## config.mk

```make
export PLATFORM = ihp-sg13g2
export DESIGN_NAME = mbisr_repair_remap_flat
export DESIGN_NICKNAME = d
export VERILOG_FILES = /design/src/rtl/mbisr_pkg.sv /design/src/rtl/mbisr_repair_remap_if.sv /design/src/rtl/mbisr_spare_table.sv /design/src/rtl/mbisr_repair_remap.sv /design/src/flat_wrapper.sv
export SDC_FILE = /design/constraint.sdc
export NUM_CORES = 1
export LEC_CHECK = 0
export BUFFER_PORTS_ARGS = -buffer_cell sg13g2_buf_2
export CAP_MARGIN = 40
export CORE_ASPECT_RATIO = 0.75
export CORE_MARGIN = 20
export CORE_UTILIZATION = 46
export CTS_CLUSTER_SIZE = 4
export DETAILED_ROUTE_END_ITERATION = 12
export HOLD_SLACK_MARGIN = 0.12
export PLACE_DENSITY = 0.72
export SLEW_MARGIN = 10
export SYNTH_ARGS = -nofsm -noshare
export SYNTH_HDL_FRONTEND = slang
export SYNTH_SLANG_ARGS = --single-unit
```

## constraint.sdc

```tcl
create_clock -name clk -period 1.4 [get_ports clk]
set_clock_uncertainty 0.1 [all_clocks]
set_input_delay 0.07 -clock clk [delete_from_list [all_inputs] [get_ports clk]]
set_output_delay 0.07 -clock clk [all_outputs]
set_load 0.01 [all_outputs]
```

## src/rtl/mbisr_pkg.sv

```systemverilog
// Shared state encoding and default sizing for the MBISR repair/remap stage.
package mbisr_pkg;

   localparam int ADDR_W_DEF     = 4;
   localparam int DATA_W_DEF     = 8;
   localparam int NUM_SPARES_DEF = 2;

   typedef enum logic [1:0] {
      S_IDLE     = 2'd0,
      S_COLLECT  = 2'd1,
      S_REPAIRED = 2'd2,
      S_FAIL     = 2'd3
   } state_e;

endpackage

```

## src/rtl/mbisr_repair_remap_if.sv

```systemverilog
// Functional access bus plus main-array port; master = requester/array side, slave = repair stage.
interface mbisr_repair_remap_if
   import mbisr_pkg::*;
#(
   parameter int ADDR_W = ADDR_W_DEF,
   parameter int DATA_W = DATA_W_DEF
);
   logic              acc_en;
   logic              acc_we;
   logic [ADDR_W-1:0] acc_addr;
   logic [DATA_W-1:0] acc_wdata;
   logic [DATA_W-1:0] acc_rdata;
   logic              acc_rvalid;
   logic              acc_busy;
   logic              mem_en;
   logic              mem_we;
   logic [ADDR_W-1:0] mem_addr;
   logic [DATA_W-1:0] mem_wdata;
   logic [DATA_W-1:0] mem_rdata;

   modport master (
      output acc_en, acc_we, acc_addr, acc_wdata, mem_rdata,
      input  acc_rdata, acc_rvalid, acc_busy, mem_en, mem_we, mem_addr, mem_wdata
   );

   modport slave (
      input  acc_en, acc_we, acc_addr, acc_wdata, mem_rdata,
      output acc_rdata, acc_rvalid, acc_busy, mem_en, mem_we, mem_addr, mem_wdata
   );
endinterface

```

## src/rtl/mbisr_spare_table.sv

```systemverilog
// Spare word table: valid-qualified tags, spare data, parallel match and lowest-free allocator.
module mbisr_spare_table
   import mbisr_pkg::*;
#(
   parameter int ADDR_W     = ADDR_W_DEF,
   parameter int DATA_W     = DATA_W_DEF,
   parameter int NUM_SPARES = NUM_SPARES_DEF,
   parameter int IDX_W      = (NUM_SPARES > 1) ? $clog2(NUM_SPARES) : 1,
   parameter int CNT_W      = $clog2(NUM_SPARES + 1)
) (
   input  logic              clk,
   input  logic              rst_n,
   input  logic              clear,
   input  logic              log_en,
   input  logic [ADDR_W-1:0] log_addr,
   input  logic              wr_en,
   input  logic [IDX_W-1:0]  wr_idx,
   input  logic [DATA_W-1:0] wr_data,
   input  logic [ADDR_W-1:0] lk_addr,
   input  logic [IDX_W-1:0]  rd_idx,
   output logic              lk_hit,
   output logic [IDX_W-1:0]  lk_idx,
   output logic              log_dup,
   output logic              full,
   output logic [CNT_W-1:0]  used,
   output logic [DATA_W-1:0] rd_data
);

   logic [NUM_SPARES-1:0] valid;
   logic [ADDR_W-1:0]     tag  [NUM_SPARES];
   logic [DATA_W-1:0]     data [NUM_SPARES];
   logic [IDX_W-1:0]      free_idx;

   // full starts set and drops at the first free slot, so free_idx lands on the lowest one
   always_comb begin
      lk_hit   = 1'b0;
      lk_idx   = '0;
      log_dup  = 1'b0;
      full     = 1'b1;
      free_idx = '0;
      used     = '0;
      for (int unsigned i = 0; i < NUM_SPARES; i++) begin
         if (valid[i] && tag[i] == lk_addr) begin
            lk_hit = 1'b1;
            lk_idx = IDX_W'(i);
         end
         if (valid[i] && tag[i] == log_addr) log_dup = 1'b1;
         if (valid[i]) used = used + CNT_W'(1);
         if (!valid[i] && full) begin
            full     = 1'b0;
            free_idx = IDX_W'(i);
         end
      end
   end

   always_ff @(posedge clk or negedge rst_n) begin
      if (!rst_n) begin
         valid <= '0;
         for (int unsigned i = 0; i < NUM_SPARES; i++) begin
            tag[i]  <= '0;
            data[i] <= '0;
         end
      end else if (clear) begin
         valid <= '0;
      end else begin
         if (log_en && !log_dup && !full) begin
            valid[free_idx] <= 1'b1;
            tag[free_idx]   <= log_addr;
            data[free_idx]  <= '0;
         end
         if (wr_en) data[wr_idx] <= wr_data;
      end
   end

   assign rd_data = data[rd_idx];

endmodule

```

## src/rtl/mbisr_repair_remap.sv

```systemverilog
// MBISR stage: logs failing addresses during BIST, then remaps hits onto spare words.
module mbisr_repair_remap
   import mbisr_pkg::*;
#(
   parameter int ADDR_W     = ADDR_W_DEF,
   parameter int DATA_W     = DATA_W_DEF,
   parameter int NUM_SPARES = NUM_SPARES_DEF
) (
   input  logic                               clk,
   input  logic                               rst_n,
   input  logic                               bist_start,
   input  logic                               bist_done,
   input  logic                               fail_valid,
   input  logic [ADDR_W-1:0]                  fail_addr,
   mbisr_repair_remap_if.slave                bus,
   output logic                               repair_ok,
   output logic                               repair_fail,
   output logic [$clog2(NUM_SPARES+1)-1:0]    spares_used
);

   localparam int IDX_W = (NUM_SPARES > 1) ? $clog2(NUM_SPARES) : 1;
   localparam int CNT_W = $clog2(NUM_SPARES + 1);

   state_e            state, state_nxt;
   logic              overflow, log_en, ovf_now;
   logic              lk_hit, log_dup, full;
   logic [IDX_W-1:0]  lk_idx, rd_idx;
   logic              acc_go, hit, remap_on;
   logic              rd_pend, rd_hit;
   logic [DATA_W-1:0] rdata_q, spare_rd;

   assign log_en  = (state == S_COLLECT) && fail_valid && !bist_start;
   assign ovf_now = log_en && !log_dup && full;

   mbisr_spare_table #(
      .ADDR_W     (ADDR_W),
      .DATA_W     (DATA_W),
      .NUM_SPARES (NUM_SPARES),
      .IDX_W      (IDX_W),
      .CNT_W      (CNT_W)
   ) u_table (
      .clk      (clk),
      .rst_n    (rst_n),
      .clear    (bist_start),
      .log_en   (log_en),
      .log_addr (fail_addr),
      .wr_en    (hit && bus.acc_we),
      .wr_idx   (lk_idx),
      .wr_data  (bus.acc_wdata),
      .lk_addr  (bus.acc_addr),
      .rd_idx   (rd_idx),
      .lk_hit   (lk_hit),
      .lk_idx   (lk_idx),
      .log_dup  (log_dup),
      .full     (full),
      .used     (spares_used),
      .rd_data  (spare_rd)
   );

   always_ff @(posedge clk or negedge rst_n) begin
      if (!rst_n) state <= S_IDLE;
      else        state <= state_nxt;
   end

   always_ff @(posedge clk or negedge rst_n) begin
      if (!rst_n)          overflow <= 1'b0;
      else if (bist_start) overflow <= 1'b0;
      else if (ovf_now)    overflow <= 1'b1;
   end

   // a fail arriving with bist_done is folded into the verdict via ovf_now
   always_comb begin
      state_nxt = state;
      if (bist_start)
         state_nxt = S_COLLECT;
      else if (state == S_COLLECT && bist_done)
         state_nxt = (overflow || ovf_now) ? S_FAIL : S_REPAIRED;
   end

   always_comb begin
      repair_ok     = (state == S_REPAIRED) && !bist_start;
      repair_fail   = (state == S_FAIL) && !bist_start;
      bus.acc_busy  = (state == S_COLLECT);
      remap_on      = (state == S_REPAIRED);
      acc_go        = bus.acc_en && (state != S_COLLECT);
      hit           = acc_go && remap_on && lk_hit;
      bus.mem_en    = acc_go && !hit;
      bus.mem_we    = acc_go && !hit && bus.acc_we;
      bus.mem_addr  = (acc_go && !hit) ? bus.acc_addr : '0;
      bus.mem_wdata = (acc_go && !hit && bus.acc_we) ? bus.acc_wdata : '0;
   end

   always_ff @(posedge clk or negedge rst_n) begin
      if (!rst_n) begin
         rd_pend <= 1'b0;
         rd_hit  <= 1'b0;
         rd_idx  <= '0;
         rdata_q <= '0;
      end else begin
         rd_pend <= acc_go && !bus.acc_we;
         rd_hit  <= hit;
         rd_idx  <= lk_idx;
         if (rd_pend) rdata_q <= bus.acc_rdata;
      end
   end

   assign bus.acc_rvalid = rd_pend;
   assign bus.acc_rdata  = rd_pend ? (rd_hit ? spare_rd : bus.mem_rdata) : rdata_q;

endmodule
```

## src/flat_wrapper.sv

```systemverilog
// flat-port wrapper written by rule: the top's interface ports become plain ports
module mbisr_repair_remap_flat import mbisr_pkg::*;
#(
   parameter int ADDR_W     = ADDR_W_DEF,
   parameter int DATA_W     = DATA_W_DEF,
   parameter int NUM_SPARES = NUM_SPARES_DEF
)
  (clk, rst_n, bist_start, bist_done, fail_valid, fail_addr, repair_ok, repair_fail, spares_used, bus_acc_en, bus_acc_we, bus_acc_addr, bus_acc_wdata, bus_mem_rdata, bus_acc_rdata, bus_acc_rvalid, bus_acc_busy, bus_mem_en, bus_mem_we, bus_mem_addr, bus_mem_wdata);
  mbisr_repair_remap_if #(.ADDR_W(ADDR_W), .DATA_W(DATA_W)) bus_i ();
  input  logic clk;
  input  logic rst_n;
  input  logic bist_start;
  input  logic bist_done;
  input  logic fail_valid;
  input  logic [ADDR_W-1:0] fail_addr;
  output logic repair_ok;
  output logic repair_fail;
  output logic [$clog2(NUM_SPARES+1)-1:0] spares_used;
  input wire logic [$bits(bus_i.acc_en)-1:0] bus_acc_en;
  input wire logic [$bits(bus_i.acc_we)-1:0] bus_acc_we;
  input wire logic [$bits(bus_i.acc_addr)-1:0] bus_acc_addr;
  input wire logic [$bits(bus_i.acc_wdata)-1:0] bus_acc_wdata;
  input wire logic [$bits(bus_i.mem_rdata)-1:0] bus_mem_rdata;
  output wire logic [$bits(bus_i.acc_rdata)-1:0] bus_acc_rdata;
  output wire logic [$bits(bus_i.acc_rvalid)-1:0] bus_acc_rvalid;
  output wire logic [$bits(bus_i.acc_busy)-1:0] bus_acc_busy;
  output wire logic [$bits(bus_i.mem_en)-1:0] bus_mem_en;
  output wire logic [$bits(bus_i.mem_we)-1:0] bus_mem_we;
  output wire logic [$bits(bus_i.mem_addr)-1:0] bus_mem_addr;
  output wire logic [$bits(bus_i.mem_wdata)-1:0] bus_mem_wdata;
  assign bus_i.acc_en = bus_acc_en;
  assign bus_i.acc_we = bus_acc_we;
  assign bus_i.acc_addr = bus_acc_addr;
  assign bus_i.acc_wdata = bus_acc_wdata;
  assign bus_i.mem_rdata = bus_mem_rdata;
  assign bus_acc_rdata = bus_i.acc_rdata;
  assign bus_acc_rvalid = bus_i.acc_rvalid;
  assign bus_acc_busy = bus_i.acc_busy;
  assign bus_mem_en = bus_i.mem_en;
  assign bus_mem_we = bus_i.mem_we;
  assign bus_mem_addr = bus_i.mem_addr;
  assign bus_mem_wdata = bus_i.mem_wdata;
  mbisr_repair_remap #(.ADDR_W(ADDR_W), .DATA_W(DATA_W), .NUM_SPARES(NUM_SPARES)) u_core (.clk(clk), .rst_n(rst_n), .bist_start(bist_start), .bist_done(bist_done), .fail_valid(fail_valid), .fail_addr(fail_addr), .bus(bus_i), .repair_ok(repair_ok), .repair_fail(repair_fail), .spares_used(spares_used));
endmodule
```

Yosys cells after proc, flatten, opt, wreduce, memory -nomap -nowiden

Cells that the tools add are included.

Add/subtract/negate cells: 1
$lt $le $gt $ge: 7
Equal/unequal tests: 8
Mux-type cells: 37
Bitwise logic cells: 7
Reductions and logical operators: 34

Operators by type and width:

| cell                                                        | count |
|---|---|
| two-way mux 8 bit                                           | 8 |
| two-way mux 16 bit                                          | 3 |
| logical AND 1 bit                                           | 23 |
| bitwise AND 16 bit                                          | 1 |
| bitwise mux 16 bit                                          | 1 |
| demux 8 bit (select 1 bit)                                  | 2 |
| == test 4 bit                                               | 4 |
| NOT 16 bit                                                  | 1 |
| two-way mux 1 bit                                           | 13 |
| two-way mux 2 bit                                           | 5 |
| bitwise mux 8 bit                                           | 1 |
| two-way mux 4 bit                                           | 2 |
| >= comparator 2 bit (second input constant)                 | 3 |
| zero test 1 bit                                             | 6 |
| NOT 1 -> 2 bit                                              | 3 |
| nonzero test 2 bit                                          | 3 |
| demux 4 bit (select 1 bit)                                  | 1 |
| == test 2 bit (second input constant)                       | 2 |
| less-than comparator 2 x 1 -> 1 bit (second input constant) | 2 |
| adder 2 x 1 -> 2 bit (second input constant)                | 1 |
| == test 2 x 1 -> 1 bit (second input constant)              | 1 |
| less-than comparator 1 x 2 -> 1 bit (second input constant) | 1 |
| != test 2 x 1 -> 1 bit (second input constant)              | 1 |
| bitwise OR 2 bit                                            | 1 |
| other kinds (5)                                             | 5 |

Register bits: 40
Input port bits: 31
Output and inout port bits: 28
Word-level logic and storage cells: 105

Logic depth before layout (Yosys ltp)

Word-level depth: 14
Mapped depth: 7
Mapped depth without buffers: 5

Modules after synthesis

From an unflattened synthesis, not the netlist that was laid out.

Cells, all modules: 241
Area, all modules: 3949.9 um2

Modules (own cells, without submodules):

| module             | instances | cells an instance | area each (um2) | seq. area each (um2) |
|---|---|---|---|---|
| mbisr_spare_table  | 1         | 145               | 2532.9          | 1273.7 |
| mbisr_repair_remap | 1         | 96                | 1417.0          | 685.8 |

Worst setup path before layout

No wires, ideal clock.

Path type: register to register
From: reg u_core.u_table.tag[1] (netlist name)
To: reg u_core.u_table.tag[5] (netlist name)
Setup time: 122 ps
Arrival: 931 ps
Required time: 1178 ps
Setup slack: 247 ps
Stages on the path, launching flop included: 6
Buffers on the path: 0
Period minus slack after synthesis: 1153 ps
Path through: dfrbpq_1 -> xor2_1 -> nor4_1 -> a21oi_2 -> nand2_2 -> mux2_1

Cells in the longest elaborated chain, start to end: 7

Ends and longest elaborated chain:

| element                          | RTL line                | source |
|---|---|---|
| start: declaration               | mbisr_spare_table.sv:30 | `logic [ADDR_W-1:0] tag [NUM_SPARES];` |
| start signal: indexed assignment | mbisr_spare_table.sv:68 | `tag[free_idx] <= log_addr;` |
| == test 4 bit                    | mbisr_spare_table.sv:47 | `if (valid[i] && tag[i] == log_addr) log_dup = 1'b1;` |
| logical AND 1 bit                | mbisr_spare_table.sv:47 |  |
| two-way mux 1 bit                | mbisr_spare_table.sv:47 |  |
| zero test 1 bit                  | mbisr_spare_table.sv:66 | `if (log_en && !log_dup && !full) begin` |
| logical AND 1 bit (2 in a row)   | mbisr_spare_table.sv:66 |  |
| AND reduction 2 bit (no line)    | --                      |  |

Every way passes these cells.
A chain may end at the register's enable or synchronous reset.

Worst setup path in the final report

From: reg u_core.u_table.tag[7] (netlist name)
To: out bus_mem_wdata[1]

Cells in the longest elaborated chain, start to end: 9

Ends and longest elaborated chain:

| element                        | RTL line                 | source |
|---|---|---|
| == test 4 bit                  | mbisr_spare_table.sv:43  | `if (valid[i] && tag[i] == lk_addr) begin` |
| logical AND 1 bit              | mbisr_spare_table.sv:43  |  |
| two-way mux 1 bit (2 in a row) | mbisr_spare_table.sv:43  |  |
| logical AND 1 bit              | mbisr_repair_remap.sv:86 | `hit = acc_go && remap_on && lk_hit;` |
| zero test 1 bit                | mbisr_repair_remap.sv:90 | `bus.mem_wdata = (acc_go && !hit && bus.acc_we) ? bus.acc_wdata : '0;` |
| logical AND 1 bit (2 in a row) | mbisr_repair_remap.sv:90 |  |
| two-way mux 8 bit              | mbisr_repair_remap.sv:90 |  |
| end: declaration               | flat_wrapper.sv:30       | `output wire logic [$bits(bus_i.mem_wdata)-1:0] bus_mem_wdata;` |

Every way passes these cells.

==> metrics.txt <==
outcome=finished, violations left; violated checks=negative setup slack; worst hold path endpoint=u_core.u_table.data[2]; synthesized cell area=4324 um^2; PortBufs=58; Yosys reg bits=40; final hold violation count=0; min Tclk post-route=1.478 ns; crit path launch type=flop; Metal2 WL=5135 um; Routed WL per cell=25.90 um; Layout area overhead=31.01%; CTS max path bufs=2; gr usage total=0.07190; WP data required=1.23 ns; Post-Place Worst Slack=0.08772 ns; worst hold path class=reg -> reg; Mapped Avg Cell Area=16.63 um^2; largest net degree at the start of global routing=9; WP data arrival=1.31 ns; routed wl Metal4=446 um; gr ovfl total=0; PnR worst setup slack=-0.07832 ns; initial DRC count=78; DP Wirelength=7381 um; period utilization=1.056; R2R depth=7; CP Max Fanout=8; antenna violations before repair=0; commonest cells after routing, fill and taps aside=65 x buf_2, 35 x buf_1, 35 x dfrbpq_1, 32 x mux2_1, 28 x dlygate4sd3_1; Reg-to-Reg End=u_core.u_table.tag[0]; CTS Root Cell=buf_4; Synthesis Warnings=1; Die Width=152.0 um; layout net count=417; CORE AREA=8840 um^2; critical path endpoint category=output pin; Die ar.=18840 um^2; Slew headroom=0.9024; Final setup viols=13; Hold Crit Start=u_core.u_table.data[2]; worst skew pair latency=0.23 ns; Worst Hold Margin=0.2064 ns; post-synth cell types=28; via count=2282; wire length on Metal3=4348 um; clk slew on worst S/H paths=0.05 ns; hold path depth=2; syn_nets=291; Mapped Cells=260; Die Span Y=124.0 um; Worst-Margin Slew=0.2447 ns; RSZ-0062 raised after global routing=yes; routed wire length=9946 um; Final ANT Viol Nets=0; reg-to-reg slack, setup=0.06 ns; post-route core utilization=0.6408; share of cells above drive strength 1=0.2422; H-Tree Depth=3; post-synthesis sequential area ratio=0.4532; clock sinks=40; RD Place Congestion=0.5690; Peak VDD IR=4502 uV; Power Dens Cells=564.8 nW/um^2; DR pass1 iterations=4; Vias/cell=5.943; CTS buffer count=9; Antenna Cells=0; MaxCap Viol Count=0; commonest non-fill, non-tap cell in the layout=buf_2; critical path class=reg -> out; number of global-route vias before repair=2374; I/O pin count=59; row cnt=21; Filler Cells Inserted=458; Initial Util=0.4891; tap cells=0; DRC Markers=0; reg-to-reg startpoint=u_core.u_table.tag[5]; leakage=236.8 nW; global-route wire length before repair=15420 um; CTS tree=done; max-fanout violation count=0; FMAX=0.6764 GHz; Max Transition Viols Final=0; Top FF cell, synth=dfrbpq_1
[where the power goes]
part           switching, mW  total (mW)  internal, mW
clock network          0.251       0.486         0.235
logic                  0.343       0.757         0.414
registers             0.0982        1.96          1.86
total                  0.692        3.20          2.51
[layout make-up]
type / instances / area, um^2 / area share
Timing Repair Buffer: 130 / 1330 / 0.2348
Multi-Input combinational cell: 178 / 2088 / 0.3687
Clock buffer: 9 / 130.6 / 0.02306
Sequential cell: 40 / 1969 / 0.3475
Inverter: 27 / 147.0 / 0.02594
[stage by stage]
| stage | instances | TNS (ns) | cell area (um^2) | total power [mW] |
|---|---|---|---|---|
| 4_1_cts | 376 | -0.5981 | 5574 | 3.163 |
| 3_3_place_gp | 333 | 0 | 4930 | 2.571 |
| 3_5_place_dp | 333 | 0 | 4930 | 2.601 |
| 6_report | 384 | -0.9448 | 5665 | 3.200 |
| 2_1_floorplan | 260 | 0 | 4324 | 2.372 |
| 5_1_grt | 384 | -2.337 | 5665 | 3.333 |
[registers in the layout, summed over array words and instances (netlist names)]
signal                 count
u_core.u_table.valid       2
u_core.u_table.data       16
u_core.overflow            1
u_core.rd_idx              1
u_core.state               2
u_core.bus.acc_rvalid      1
u_core.rdata_q             8
u_core.u_table.tag         8
u_core.rd_hit              1
[cell usage after synthesis, types with 2 or more instances]
master / number / area, um^2
and2_1: 2 / 18.14
nand4_1: 10 / 108.9
nand2_2: 2 / 21.77
and4_1: 2 / 29.03
nor4_1: 2 / 21.77
dfrbpq_1: 40 / 1960
buf_2: 6 / 54.43
and3_1: 3 / 38.10
xor2_1: 13 / 188.7
nand3_1: 2 / 18.14
a22oi_1: 2 / 21.70
buf_1: 7 / 50.80
nand3b_1: 9 / 114.3
buf_8: 2 / 47.17
xnor2_1: 4 / 58.06
mux2_1: 32 / 580.6
a221oi_1: 8 / 116.1
nor2_1: 26 / 188.7
nand2b_1: 3 / 27.22
nand2_1: 24 / 174.2
nor3_1: 7 / 63.50
a21oi_2: 2 / 29.03
a21oi_1: 11 / 99.79
inv_1: 27 / 147.0
nor2b_1: 3 / 27.22
o21ai_1: 9 / 81.65
[cells by family (layout without fill, tap and decap cells)]
kind of cell              Yosys count  count (layout)  share of synthesized area
and+or+nand+nor                    97              97                     0.2056
buffers and inverters              42             166                    0.06924
DFF                                40              40                     0.4532
AOI/OAI and AO/OA                  32              32                    0.08055
muxes                              32              32                     0.1343
xor gates and xnor gates           17              17                    0.05707
[what timing repair did]
| item | 4_1_cts | 5_1_grt |
|---|---|---|
| endpoints found under the hold margin | 46 | 0 |
| cloned | 0 | 0 |
| resized for setup | 6 | 10 |
| pin swaps | 5 | 7 |
| setup endpoints to repair | 13 | 28 |
| hold buffers | 28 | 0 |
| setup buffers | 6 | 8 |
[per-layer routing]
| metal | vias up | track usage | share of wire |
|---|---|---|---|
| Metal1 | 1167 | - | - |
| Metal2 | 1032 | 0.1767 | 0.52 |
| Metal3 | 81 | 0.1172 | 0.44 |
| Metal4 | 2 | 0.001218 | 0.045 |
| Metal5 | - | 0 | 0.0015 |
[critical path, stage by stage (launching register included)]
cell and delay, ns:
dfrbpq_2 0.20, xor2_1 0.12, nor4_2 0.17, a22oi_1 0.11
o21ai_1 0.17, buf_4 0.17, nor2_1 0.05, buf_2 0.09
[worst max path at each step]
stage,startpoint,end,cells after the start
final,u_core.u_table.tag[7],bus_mem_wdata[1],7
after floorplan,u_core.u_table.tag[1],u_core.u_table.tag[5],5
after global routing,u_core.u_table.tag[7],bus_mem_wdata[3],7
after CTS,u_core.u_table.tag[4],bus_mem_wdata[0],7
after detailed placement,u_core.u_table.tag[1],u_core.u_table.data[14],6
after global placement,u_core.u_table.tag[1],u_core.u_table.data[15],6
No activity file was read; power rests on OpenSTA's default activity.
